[config.mk]
export PLATFORM = ihp-sg13g2
export DESIGN_NAME = hazard_ctrl_unit
export DESIGN_NICKNAME = d
export VERILOG_FILES = /design/src/rtl/cpu_types_pkg.sv /design/src/rtl/fwd_select.sv /design/src/rtl/hazard_ctrl_unit.sv
export SDC_FILE = /design/constraint.sdc
export NUM_CORES = 1
export LEC_CHECK = 0
export BUFFER_PORTS_ARGS = -buffer_cell sg13g2_buf_2
export CAP_MARGIN = 10
export CORE_AREA = 25 25 88 91
export CTS_CLUSTER_SIZE = 4
export DETAILED_ROUTE_END_ITERATION = 16
export DIE_AREA = 0 0 113 116
export PLACE_DENSITY_LB_ADDON = 0.05
export SLEW_MARGIN = 15
export SYNTH_ARGS = -nofsm -noshare
export SYNTH_HDL_FRONTEND = slang
export SYNTH_SLANG_ARGS = --single-unit
[constraint.sdc]
create_clock -name CLK -period 2 [get_ports CLK]
set_input_delay 0.3 -clock CLK [delete_from_list [all_inputs] [get_ports CLK]]
set_output_delay 0.3 -clock CLK [all_outputs]
set_load 0.01 [all_outputs]
[src/rtl/cpu_types_pkg.sv]
// Shared pipeline types: forwarding select encoding and hazard FSM states.
package cpu_types_pkg;

   typedef enum logic [1:0] {
      FWD_NONE  = 2'd0,
      FWD_EXMEM = 2'd1,
      FWD_MEMWB = 2'd2
   } fwd_sel_t;

   typedef enum logic [1:0] {
      HZ_RUN  = 2'd0,
      HZ_LU   = 2'd1,
      HZ_MEMW = 2'd2
   } hz_state_t;

endpackage

[src/rtl/fwd_select.sv]
// Forwarding source selection for one register operand.
// EX/MEM wins over MEM/WB. A load in EX/MEM has no data yet, so it is skipped.
module fwd_select
   import cpu_types_pkg::*;
#(
   parameter int unsigned REG_W  = 5,
   parameter int unsigned FWD_WB = 1
) (
   input  logic             en,
   input  logic [REG_W-1:0] src,
   input  logic [REG_W-1:0] exmem_wsel,
   input  logic             exmem_regwr,
   input  logic             exmem_dren,
   input  logic [REG_W-1:0] memwb_wsel,
   input  logic             memwb_regwr,
   output logic [1:0]       sel
);

   logic src_nz;
   assign src_nz = (src != '0);

   // Priority compare of the operand against the two younger writers.
   always_comb begin
      sel = FWD_NONE;
      if (en && src_nz) begin
         if (exmem_regwr && (exmem_wsel == src) && !exmem_dren) begin
            sel = FWD_EXMEM;
         end else if ((FWD_WB != 0) && memwb_regwr && (memwb_wsel == src)) begin
            sel = FWD_MEMWB;
         end
      end
   end

endmodule

[src/rtl/hazard_ctrl_unit.sv]
// Hazard and forwarding controller for the 5-stage pipeline: operand/store
// forwarding selects, programmable load-use stall, data-memory freeze, and
// branch flush. Drives every pipeline latch enable and flush.
module hazard_ctrl_unit
   import cpu_types_pkg::*;
#(
   parameter int unsigned REG_W    = 5,
   parameter int unsigned LU_STALL = 1,
   parameter int unsigned FWD_WB   = 1
) (
   input  logic             CLK,
   input  logic             nRST,
   input  logic [REG_W-1:0] ifid_rs,
   input  logic [REG_W-1:0] ifid_rt,
   input  logic             ifid_use_rt,
   input  logic [REG_W-1:0] idex_rs,
   input  logic [REG_W-1:0] idex_rt,
   input  logic [REG_W-1:0] idex_wsel,
   input  logic             idex_regwr,
   input  logic             idex_dren,
   input  logic             idex_dwen,
   input  logic [REG_W-1:0] exmem_wsel,
   input  logic             exmem_regwr,
   input  logic             exmem_dren,
   input  logic             exmem_dwen,
   input  logic             dhit,
   input  logic             ihit,
   input  logic [REG_W-1:0] memwb_wsel,
   input  logic             memwb_regwr,
   input  logic             br_taken,
   output logic [1:0]       fwd_a,
   output logic [1:0]       fwd_b,
   output logic [1:0]       fwd_sw,
   output logic             pc_en,
   output logic             ifid_en,
   output logic             ifid_flush,
   output logic             idex_en,
   output logic             idex_flush,
   output logic             exmem_en,
   output logic             memwb_en,
   output logic             hz_busy
);

   localparam logic [1:0] LU_INIT = 2'(LU_STALL);

   hz_state_t  state_q, state_d;
   hz_state_t  ret_q, ret_d;
   hz_state_t  eff_state;
   logic [1:0] lu_cnt_q, lu_cnt_d;
   logic [1:0] lu_eff;
   logic       lu_hit, lu_active, mem_wait;
   logic [1:0] sel_a, sel_b, sel_sw;

   // A load always writes its destination; the write flag adds nothing here.
   logic unused_idex_regwr;
   assign unused_idex_regwr = idex_regwr;

   fwd_select #(.REG_W(REG_W), .FWD_WB(FWD_WB)) u_fwd_rs (
      .en          (1'b1),
      .src         (idex_rs),
      .exmem_wsel  (exmem_wsel),
      .exmem_regwr (exmem_regwr),
      .exmem_dren  (exmem_dren),
      .memwb_wsel  (memwb_wsel),
      .memwb_regwr (memwb_regwr),
      .sel         (sel_a)
   );

   fwd_select #(.REG_W(REG_W), .FWD_WB(FWD_WB)) u_fwd_rt (
      .en          (1'b1),
      .src         (idex_rt),
      .exmem_wsel  (exmem_wsel),
      .exmem_regwr (exmem_regwr),
      .exmem_dren  (exmem_dren),
      .memwb_wsel  (memwb_wsel),
      .memwb_regwr (memwb_regwr),
      .sel         (sel_b)
   );

   fwd_select #(.REG_W(REG_W), .FWD_WB(FWD_WB)) u_fwd_sw (
      .en          (idex_dwen),
      .src         (idex_rt),
      .exmem_wsel  (exmem_wsel),
      .exmem_regwr (exmem_regwr),
      .exmem_dren  (exmem_dren),
      .memwb_wsel  (memwb_wsel),
      .memwb_regwr (memwb_regwr),
      .sel         (sel_sw)
   );

   // Hazard detection; HZ_MEMW behaves as the state it interrupted.
   always_comb begin
      eff_state = (state_q == HZ_MEMW) ? ret_q : state_q;
      mem_wait  = (exmem_dren || exmem_dwen) && !dhit;
      lu_hit    = idex_dren && (idex_wsel != '0) &&
                  ((idex_wsel == ifid_rs) || (ifid_use_rt && (idex_wsel == ifid_rt)));
      lu_active = (eff_state == HZ_LU) || lu_hit;
      // The detection cycle is itself the first bubble, so it consumes one count.
      lu_eff    = (eff_state == HZ_LU) ? lu_cnt_q : LU_INIT;
   end

   // Next state: mem wait > branch > load-use > run.
   always_comb begin
      state_d  = state_q;
      ret_d    = ret_q;
      lu_cnt_d = lu_cnt_q;
      if (mem_wait) begin
         state_d = HZ_MEMW;
         ret_d   = eff_state;
      end else if (br_taken) begin
         state_d  = HZ_RUN;
         ret_d    = HZ_RUN;
         lu_cnt_d = '0;
      end else if (lu_active) begin
         ret_d = HZ_RUN;
         if (lu_eff <= 2'd1) begin
            state_d  = HZ_RUN;
            lu_cnt_d = '0;
         end else begin
            state_d  = HZ_LU;
            lu_cnt_d = lu_eff - 2'd1;
         end
      end else begin
         state_d  = HZ_RUN;
         ret_d    = HZ_RUN;
         lu_cnt_d = '0;
      end
   end

   // FSM, return state and stall counter registers.
   always_ff @(posedge CLK or negedge nRST) begin
      if (!nRST) begin
         state_q  <= HZ_RUN;
         ret_q    <= HZ_RUN;
         lu_cnt_q <= '0;
      end else begin
         state_q  <= state_d;
         ret_q    <= ret_d;
         lu_cnt_q <= lu_cnt_d;
      end
   end

   // Latch controls; everything is forced low while reset is asserted.
   always_comb begin
      pc_en      = 1'b0;
      ifid_en    = 1'b0;
      ifid_flush = 1'b0;
      idex_en    = 1'b0;
      idex_flush = 1'b0;
      exmem_en   = 1'b0;
      memwb_en   = 1'b0;
      hz_busy    = 1'b0;
      fwd_a      = FWD_NONE;
      fwd_b      = FWD_NONE;
      fwd_sw     = FWD_NONE;
      if (nRST) begin
         fwd_a   = sel_a;
         fwd_b   = sel_b;
         fwd_sw  = sel_sw;
         hz_busy = (state_q != HZ_RUN);
         if (!mem_wait) begin
            pc_en    = 1'b1;
            ifid_en  = 1'b1;
            idex_en  = 1'b1;
            exmem_en = 1'b1;
            memwb_en = 1'b1;
            if (br_taken) begin
               ifid_flush = 1'b1;
               idex_flush = 1'b1;
            end else if (lu_active) begin
               pc_en      = 1'b0;
               ifid_en    = 1'b0;
               idex_flush = 1'b1;
            end else if (!ihit) begin
               pc_en      = 1'b0;
               ifid_flush = 1'b1;
            end
         end
      end
   end

endmodule

==> metrics.md, run 1 <==
| Metric | Value |
|---|---|
| Vias in the first global route | 932 |
| Worst slew margin | 0.911 |
| Hold Path Class | flip-flop to flip-flop |
| Commonest non-fill, non-tap cells in the layout | 63 x buf_2, 18 x xor2_1, 10 x xnor2_1 |
| Fin crit period | 1.45 ns |
| Initial antenna violation count | 0 |
| Clock Latency Late Sink | 0.14 ns |
| Setup Crit Path Kind | primary input to primary output |
| Root Driver | buf_2 |
| Die footprint | 13100 um2 |
| Max Buffers Root-to-Sink | 2 |
| TritonCTS Buffers | 3 |
| Synth Instances | 97 |
| Final setup violation count | 0 |
| Drt total wl | 4390 um |
| Post-synthesis net count | 145 |
| Worst Path Required | 1.70 ns |
| Post-Syn Area | 1350 um2 |
| Share of cells above drive strength 1 | 0.434 |
| N_taps | 0 |
| Max Clk Rate | 688 MHz |
| Core box area | 4010 um2 |
| DR DRC count | 0 |
| RR Startpoint | state_q[1] |
| Critical path peak fanout | 4 |
| Max-slew violations | 0 |
| VDD IR max | 2440 uV |
| Post-cts resize count | 0 |
| Clock slew at reported path FFs | 0.04 ns |
| DRT Pass-1 Iters | 3 |
| IO Count | 62 |
| Sequential fraction of the synthesis area | 0.218 |
| RSZ-0062 raised after global routing | false |
| Most common cell after layout, fill and taps aside | buf_2 |
| Gr ovfl total | 0 |
| Total power | 0.327 mW |
| Power per cell area | 171 nW/um2 |
| Global-route wire length before repair | 6340 um |
| Period utilization | 0.726 |
| Final TNS setup | 0 ns |
| FF+latch count, synth | 6 |
| DIE WIDTH | 113 um |
| Worst hold slack | 0.299 ns |
| Clk sinks | 6 |
| # diodes | 0 |
| Post-CTS setup repair buffer count | 0 |
| Hold Buf Count CTS | 0 |
| CP endpoint kind | primary output |
| Leakage | 139 nW |
| Synth-to-layout area growth | 41.9% |
| Largest net degree at the start of global routing | 8 |
| Port Buffer Count | 60 |
| Routability cong. | 0.563 |
| Initial Util | 0.336 |
| Nets@finish | 209 |
| Final hold vios | 0 |
| Run status | finished, final reports clean |
| Via-per-instance ratio | 5.32 |
| Worst-margin pin slew | 0.224 ns |
| CP Launch Type | primary input |
| Yosys Warn Count | 1 |
| Worst R2R Path Depth | 4 |
| Yosys cell types | 23 |
| Post-DRT Antenna Nets | 0 |
| Crit path DAT | 1.15 ns |
| Final Skew | 0.00250 ns |
| Final core occ | 0.476 |
| Row count | 17 |
| Pins over their fanout limit | 0 |
| Chip Height | 116 um |
| Avg Inst Size Synth | 13.9 um2 |
| Max Cap Violations | 0 |
| DR vias | 846 |
| CTS tree | built |
| Crit path from | idex_wsel[1] |
| Number of DRC markers in iteration 0 | 32 |
| Hold Path Stages | 2 |
| HPWL after DPL | 3950 um |
| Wire length per cell | 27.6 um |
| Htree depth | 1 |
| Global router's overall resource usage | 0.0446 |
| HP Start | lu_cnt_q[1] |
[critical path: stages]
cell and delay (ns):
buf_2 0.08, xor2_1 0.12, nor4_2 0.16, a22oi_1 0.16, o21ai_1 0.14, a21oi_1 0.10, buf_2 0.10
[cell usage after synthesis]
master | instances | area, um2
nand2b_1 | 2 | 18.1
nand2_1 | 1 | 7.26
or2_1 | 2 | 18.1
o21ai_1 | 9 | 81.6
nand4_1 | 2 | 21.8
nor4_1 | 2 | 21.8
a22oi_1 | 3 | 32.5
xnor2_1 | 10 | 145
nor3_2 | 2 | 32.7
inv_1 | 8 | 43.5
dfrbpq_1 | 6 | 294
and2_1 | 4 | 36.3
nand3b_1 | 1 | 12.7
nor2b_1 | 1 | 9.07
xor2_1 | 18 | 261
nor3_1 | 4 | 36.3
nor2_1 | 4 | 29.0
mux2_1 | 2 | 36.3
or4_1 | 3 | 43.5
nor4_2 | 4 | 87.1
buf_1 | 2 | 14.5
a21oi_1 | 5 | 45.4
nand3_1 | 2 | 18.1
[state kept, by name, summed over array words and instances, names as in the netlist]
name and flops:
state_q 2, lu_cnt_q 2, ret_q 2
[final cells by class]
class                           count  area (um2)
Fill cell                         262        2100
Inverter                            8        43.5
Multi-Input combinational cell     81         994
Clock buffer                        3        27.2
Sequential cell                     6         294
Timing Repair Buffer               61         552
[power breakdown]
part / internal [mW] / switching (mW) / total, mW
Clock: 0.0294 / 0.0257 / 0.0552
Combinational: 0.0554 / 0.0527 / 0.108
Sequential: 0.163 / 0.000993 / 0.164
[per-layer routing]
| metal | wire (um) | vias to the layer above | part of all wire | GRT usage |
|---|---|---|---|---|
| Metal5 | 0 | - | 0 | 0 |
| Metal4 | 5 | 0 | 0.0011 | 0 |
| Metal2 | 2370 | 379 | 0.54 | 0.109 |
| Metal1 | - | 465 | - | - |
| Metal3 | 2010 | 2 | 0.46 | 0.0728 |
[metrics by stage]
stage	cell area, um2	cells	setup WS [ns]
3_3_place_gp	1880	156	0.603
6_report	1910	159	0.547
5_1_grt	1910	159	0.491
2_1_floorplan	1350	97	0.805
3_5_place_dp	1880	156	0.553
4_1_cts	1910	159	0.549
[path summary, 6_finish.rpt]
kind | slack (ns) | to
hold / removal | 0.30 | state_q[0]
setup reg to reg | 1.08 | lu_cnt_q[0]
max in group asynchronous | 1.41 | ret_q[0]
setup / recovery | 0.55 | ifid_flush
hold reg to reg | 0.30 | state_q[0]
min in group asynchronous | 0.57 | lu_cnt_q[1]
[logic make-up (layout without fill, tap and decap cells)]
family,count (synthesis),in the layout,share of synthesized area
simple gates,34,34,0.291
flops,6,6,0.218
compound gates,17,17,0.119
buf+inv,10,72,0.0431
xor+xnor,28,28,0.302
mux,2,2,0.0270
No activity file was read; power rests on OpenSTA's default activity.
==> run 2, diff against run 1 <==
Settings changed: ABC_AREA from default to 1.
Clock period 2 ns to 1.5 ns, I/O delays scaled along.
==> run 2 against run 1 <==
- clock skew fell by 0.0012 ns
- cell count rose by 23%
- via count grew 11%
- area after synthesis up 6.6%
- utilization grew 2.0 points
- sequential share of layout area is 0.63 points lower
- largest cell class unchanged
- highest routed layer unchanged
==> metrics.md, run 2 <==
| Metric | Value |
|---|---|
| Crit path DAT | 0.98 ns (was 1.15 ns) |
| Chip Height | 116 um (unchanged) |
| DRT Pass-1 Iters | 4 (was 3) |
| Max Cap Violations | 0 (unchanged) |
| Row count | 17 (unchanged) |
| Pins over their fanout limit | 0 (unchanged) |
| Port Buffer Count | 60 (unchanged) |
| DR DRC count | 0 (unchanged) |
| DIE WIDTH | 113 um (unchanged) |
| Post-DRT Antenna Nets | 0 (unchanged) |
| Global router's overall resource usage | 0.0445 (was 0.0446) |
| Multi-input logic area | 973 um2 (was 994 um2) |
| Via-per-instance ratio | 4.79 (was 5.32) |
| Largest cells by area after synthesis | dfrbpq_1 20%, nand2_1 12%, inv_1 10% (was dfrbpq_1 22%, xor2_1 19%, xnor2_1 11%) |
| CP Launch Type | primary input (unchanged) |
| Total power | 0.443 mW (was 0.327 mW) |
| Max Buffers Root-to-Sink | 2 (unchanged) |
| Max-slew violations | 0 (unchanged) |
| Initial antenna violation count | 0 (unchanged) |
| Core box area | 4010 um2 (unchanged) |
| Ys flop type | dfrbpq_1 (unchanged) |
| Most common cell after layout, fill and taps aside | buf_2 (unchanged) |
| FF+latch count, synth | 6 (unchanged) |
| RR Startpoint | state_q[0] (was state_q[1]) |
| Root Driver | buf_2 (unchanged) |
| Number of DRC markers in iteration 0 | 37 (was 32) |
| Hold Buf Count CTS | 0 (unchanged) |
| Top flop regs | lu_cnt_q x2, ret_q x2, state_q x2 (unchanged) |
| Cell with the most instances after synthesis | inv_1 (was xor2_1) |
| Synth-to-layout area growth | 38.8% (was 41.9%) |
| Commonest cells post-synth | 27 x inv_1, 23 x nand2_1, 18 x nor2_1, 10 x xor2_1 (was 18 x xor2_1, 10 x xnor2_1, 9 x o21ai_1, 8 x inv_1, 6 x dfrbpq_1) |
| HP Start | dhit (was lu_cnt_q[1]) |
| Vias in the first global route | 995 (was 932) |
| DR vias | 939 (was 846) |
| Clock slew at reported path FFs | 0.04 ns (about the same) |
| Nets@finish | 246 (was 209) |
| Power per cell area | 222 nW/um2 (was 171 nW/um2) |
| CP endpoint kind | primary output (unchanged) |
| Fillers | 267 (was 262) |
| Worst-margin pin slew | 0.175 ns (was 0.224 ns) |
| Worst hold slack | 0.208 ns (was 0.299 ns) |
| Crit path from | idex_wsel[1] (unchanged) |
| Routability cong. | 0.565 (was 0.563) |
| Crit path max-delay cell type | nor4_1 (was nor4_2) |
| Hold Path Class | primary input to flip-flop (was flip-flop to flip-flop) |
| Post-cts resize count | 0 (unchanged) |
| CP max stage delay | 0.19 ns (was 0.16 ns) |
| Share of cells above drive strength 1 | 0.342 (was 0.434) |
| HPWL after DPL | 3960 um (was 3950 um) |
| Worst R2R Path Depth | 6 (was 4) |
| Run status | finished, final reports clean (unchanged) |
| Max Clk Rate | 831 MHz |
| Reg area | 294 um2 (unchanged) |
| Final Skew | 0.00135 ns (was 0.00250 ns) |
| Yosys Warn Count | 1 (unchanged) |
| Mux cell area share after synthesis | 0 (was 0.0270) |
| Leakage | 132 nW (was 139 nW) |
| Critical path peak fanout | 3 (was 4) |
| Yosys cell types | 21 (was 23) |
| CP cell instances | buf_2 -> nor4_1 -> a21oi_1 -> nand2_1 -> nand2_1 -> nand2_1 -> nand2_1 -> nor2b_1 -> buf_2 (was buf_2 -> xor2_1 -> nor4_2 -> a22oi_1 -> o21ai_1 -> a21oi_1 -> buf_2) |
| Worst Path Required | 1.27 ns (was 1.70 ns) |
| Htree depth | 1 (unchanged) |
| Commonest non-fill, non-tap cells in the layout | 63 x buf_2, 27 x inv_1, 23 x nand2_1 (was 63 x buf_2, 18 x xor2_1, 10 x xnor2_1) |
| Die footprint | 13100 um2 (unchanged) |
| Avg Inst Size Synth | 10.6 um2 (was 13.9 um2) |
| Hold Path Stages | 2 (unchanged) |
| Post-synthesis xor/xnor area fraction | 0.182 (was 0.302) |
| Simple-gate area share of the yosys netlist | 0.407 (was 0.291) |
| Gr ovfl total | 0 (unchanged) |
| RSZ-0062 raised after global routing | false (unchanged) |
| N_taps | 0 (unchanged) |
| # diodes | 0 (unchanged) |
| CTS tree | built (unchanged) |
| Setup Crit Path Kind | primary input to primary output (unchanged) |
| Global-route wire length before repair | 6390 um (was 6340 um) |
| Largest family of logic cells by synthesized area | simple AND/OR/NAND/NOR gates (was XOR/XNOR gates) |
| TritonCTS Buffers | 3 (unchanged) |
| VDD IR max | 878 uV (was 2440 uV) |
| Wire length per cell | 21.9 um (was 27.6 um) |
| Final setup violation count | 0 (unchanged) |
| Dpl cell area | 1970 um2 (was 1880 um2) |
| CP most frequent cell | nand2_1 (was buf_2) |
| Final TNS setup | 0 ns (unchanged) |
| Worst slew margin | 0.930 (was 0.911) |
| Design Area, Final | 1990 um2 (was 1910 um2) |
| Post-Syn Area | 1440 um2 (was 1350 um2) |
| Period utilization | 0.802 |
| Drt total wl | 4300 um (was 4390 um) |
| Post-CTS setup repair buffer count | 0 (unchanged) |
| Synth top area share | 0.205 (was 0.218) |
| Synth Instances | 135 (was 97) |
| Clk sinks | 6 (unchanged) |
| Initial Util | 0.358 (was 0.336) |
| Final hold vios | 0 (unchanged) |
| Clock Latency Late Sink | 0.15 ns (was 0.14 ns) |
| Fin crit period | 1.20 ns |
| IO Count | 62 (unchanged) |
| Area fraction in compound gates after synthesis | 0.0885 (was 0.119) |
| Post-synthesis net count | 183 (was 145) |
| Largest net degree at the start of global routing | 8 (unchanged) |
| Sequential fraction of the synthesis area | 0.205 (was 0.218) |
| Leading area contributor after synthesis | dfrbpq_1 (unchanged) |
==> run 2: final timing paths <==
check	to	slack, ns
worst max-delay path	pc_en	0.30
worst min-delay path	state_q[1]	0.21
worst max register to register	lu_cnt_q[1]	0.63
worst min register to register	lu_cnt_q[0]	0.29
max in group asynchronous	ret_q[1]	1.16
min in group asynchronous	state_q[1]	0.32
==> run 2: area by class of cell <==
| type | count | area share |
|---|---|---|
| Sequential cell | 6 | 0.148 |
| Clock buffer | 3 | 0.0137 |
| Inverter | 28 | 0.0774 |
| Timing Repair Buffer | 60 | 0.273 |
| Multi-Input combinational cell | 99 | 0.488 |
==> run 2: stage by stage <==
stage,utilization,cells,setup slack (ns)
after floorplan,-,135,0.524
after global placement,0.490,193,0.291
after detailed placement,0.490,193,0.277
after CTS,0.497,196,0.275
after global routing,0.497,196,0.159
final,0.497,196,0.296
==> run 2: routing by layer <==
layer | routed length, um | global-route usage
Metal2 | 2360 | 0.107
Metal3 | 1920 | 0.0739
Metal4 | 11 | 0
Metal5 | 0 | 0
==> run 2: where the power goes <==
group / switching (mW) / total, mW / internal, mW
clock network: 0.0364 / 0.0757 / 0.0393
registers: 0.00202 / 0.223 / 0.221
logic: 0.0697 / 0.144 / 0.0746
total: 0.108 / 0.443 / 0.335
==> run 2: kinds of logic (layout without fill, tap and decap cells) <==
kind of cell           Yosys count  in the layout
flip-flops                       6              6
AO/OA/AOI/OAI                   12             12
buffers and inverters           30             91
AND/OR/NAND/NOR                 69             69
XOR/XNOR                        18             18
==> run 2: worst max-delay path: cells and delay by family <==
kind	cells	cell delay, ns
simple gates	6	0.48
buf+inv	2	0.17
compound gates	1	0.10
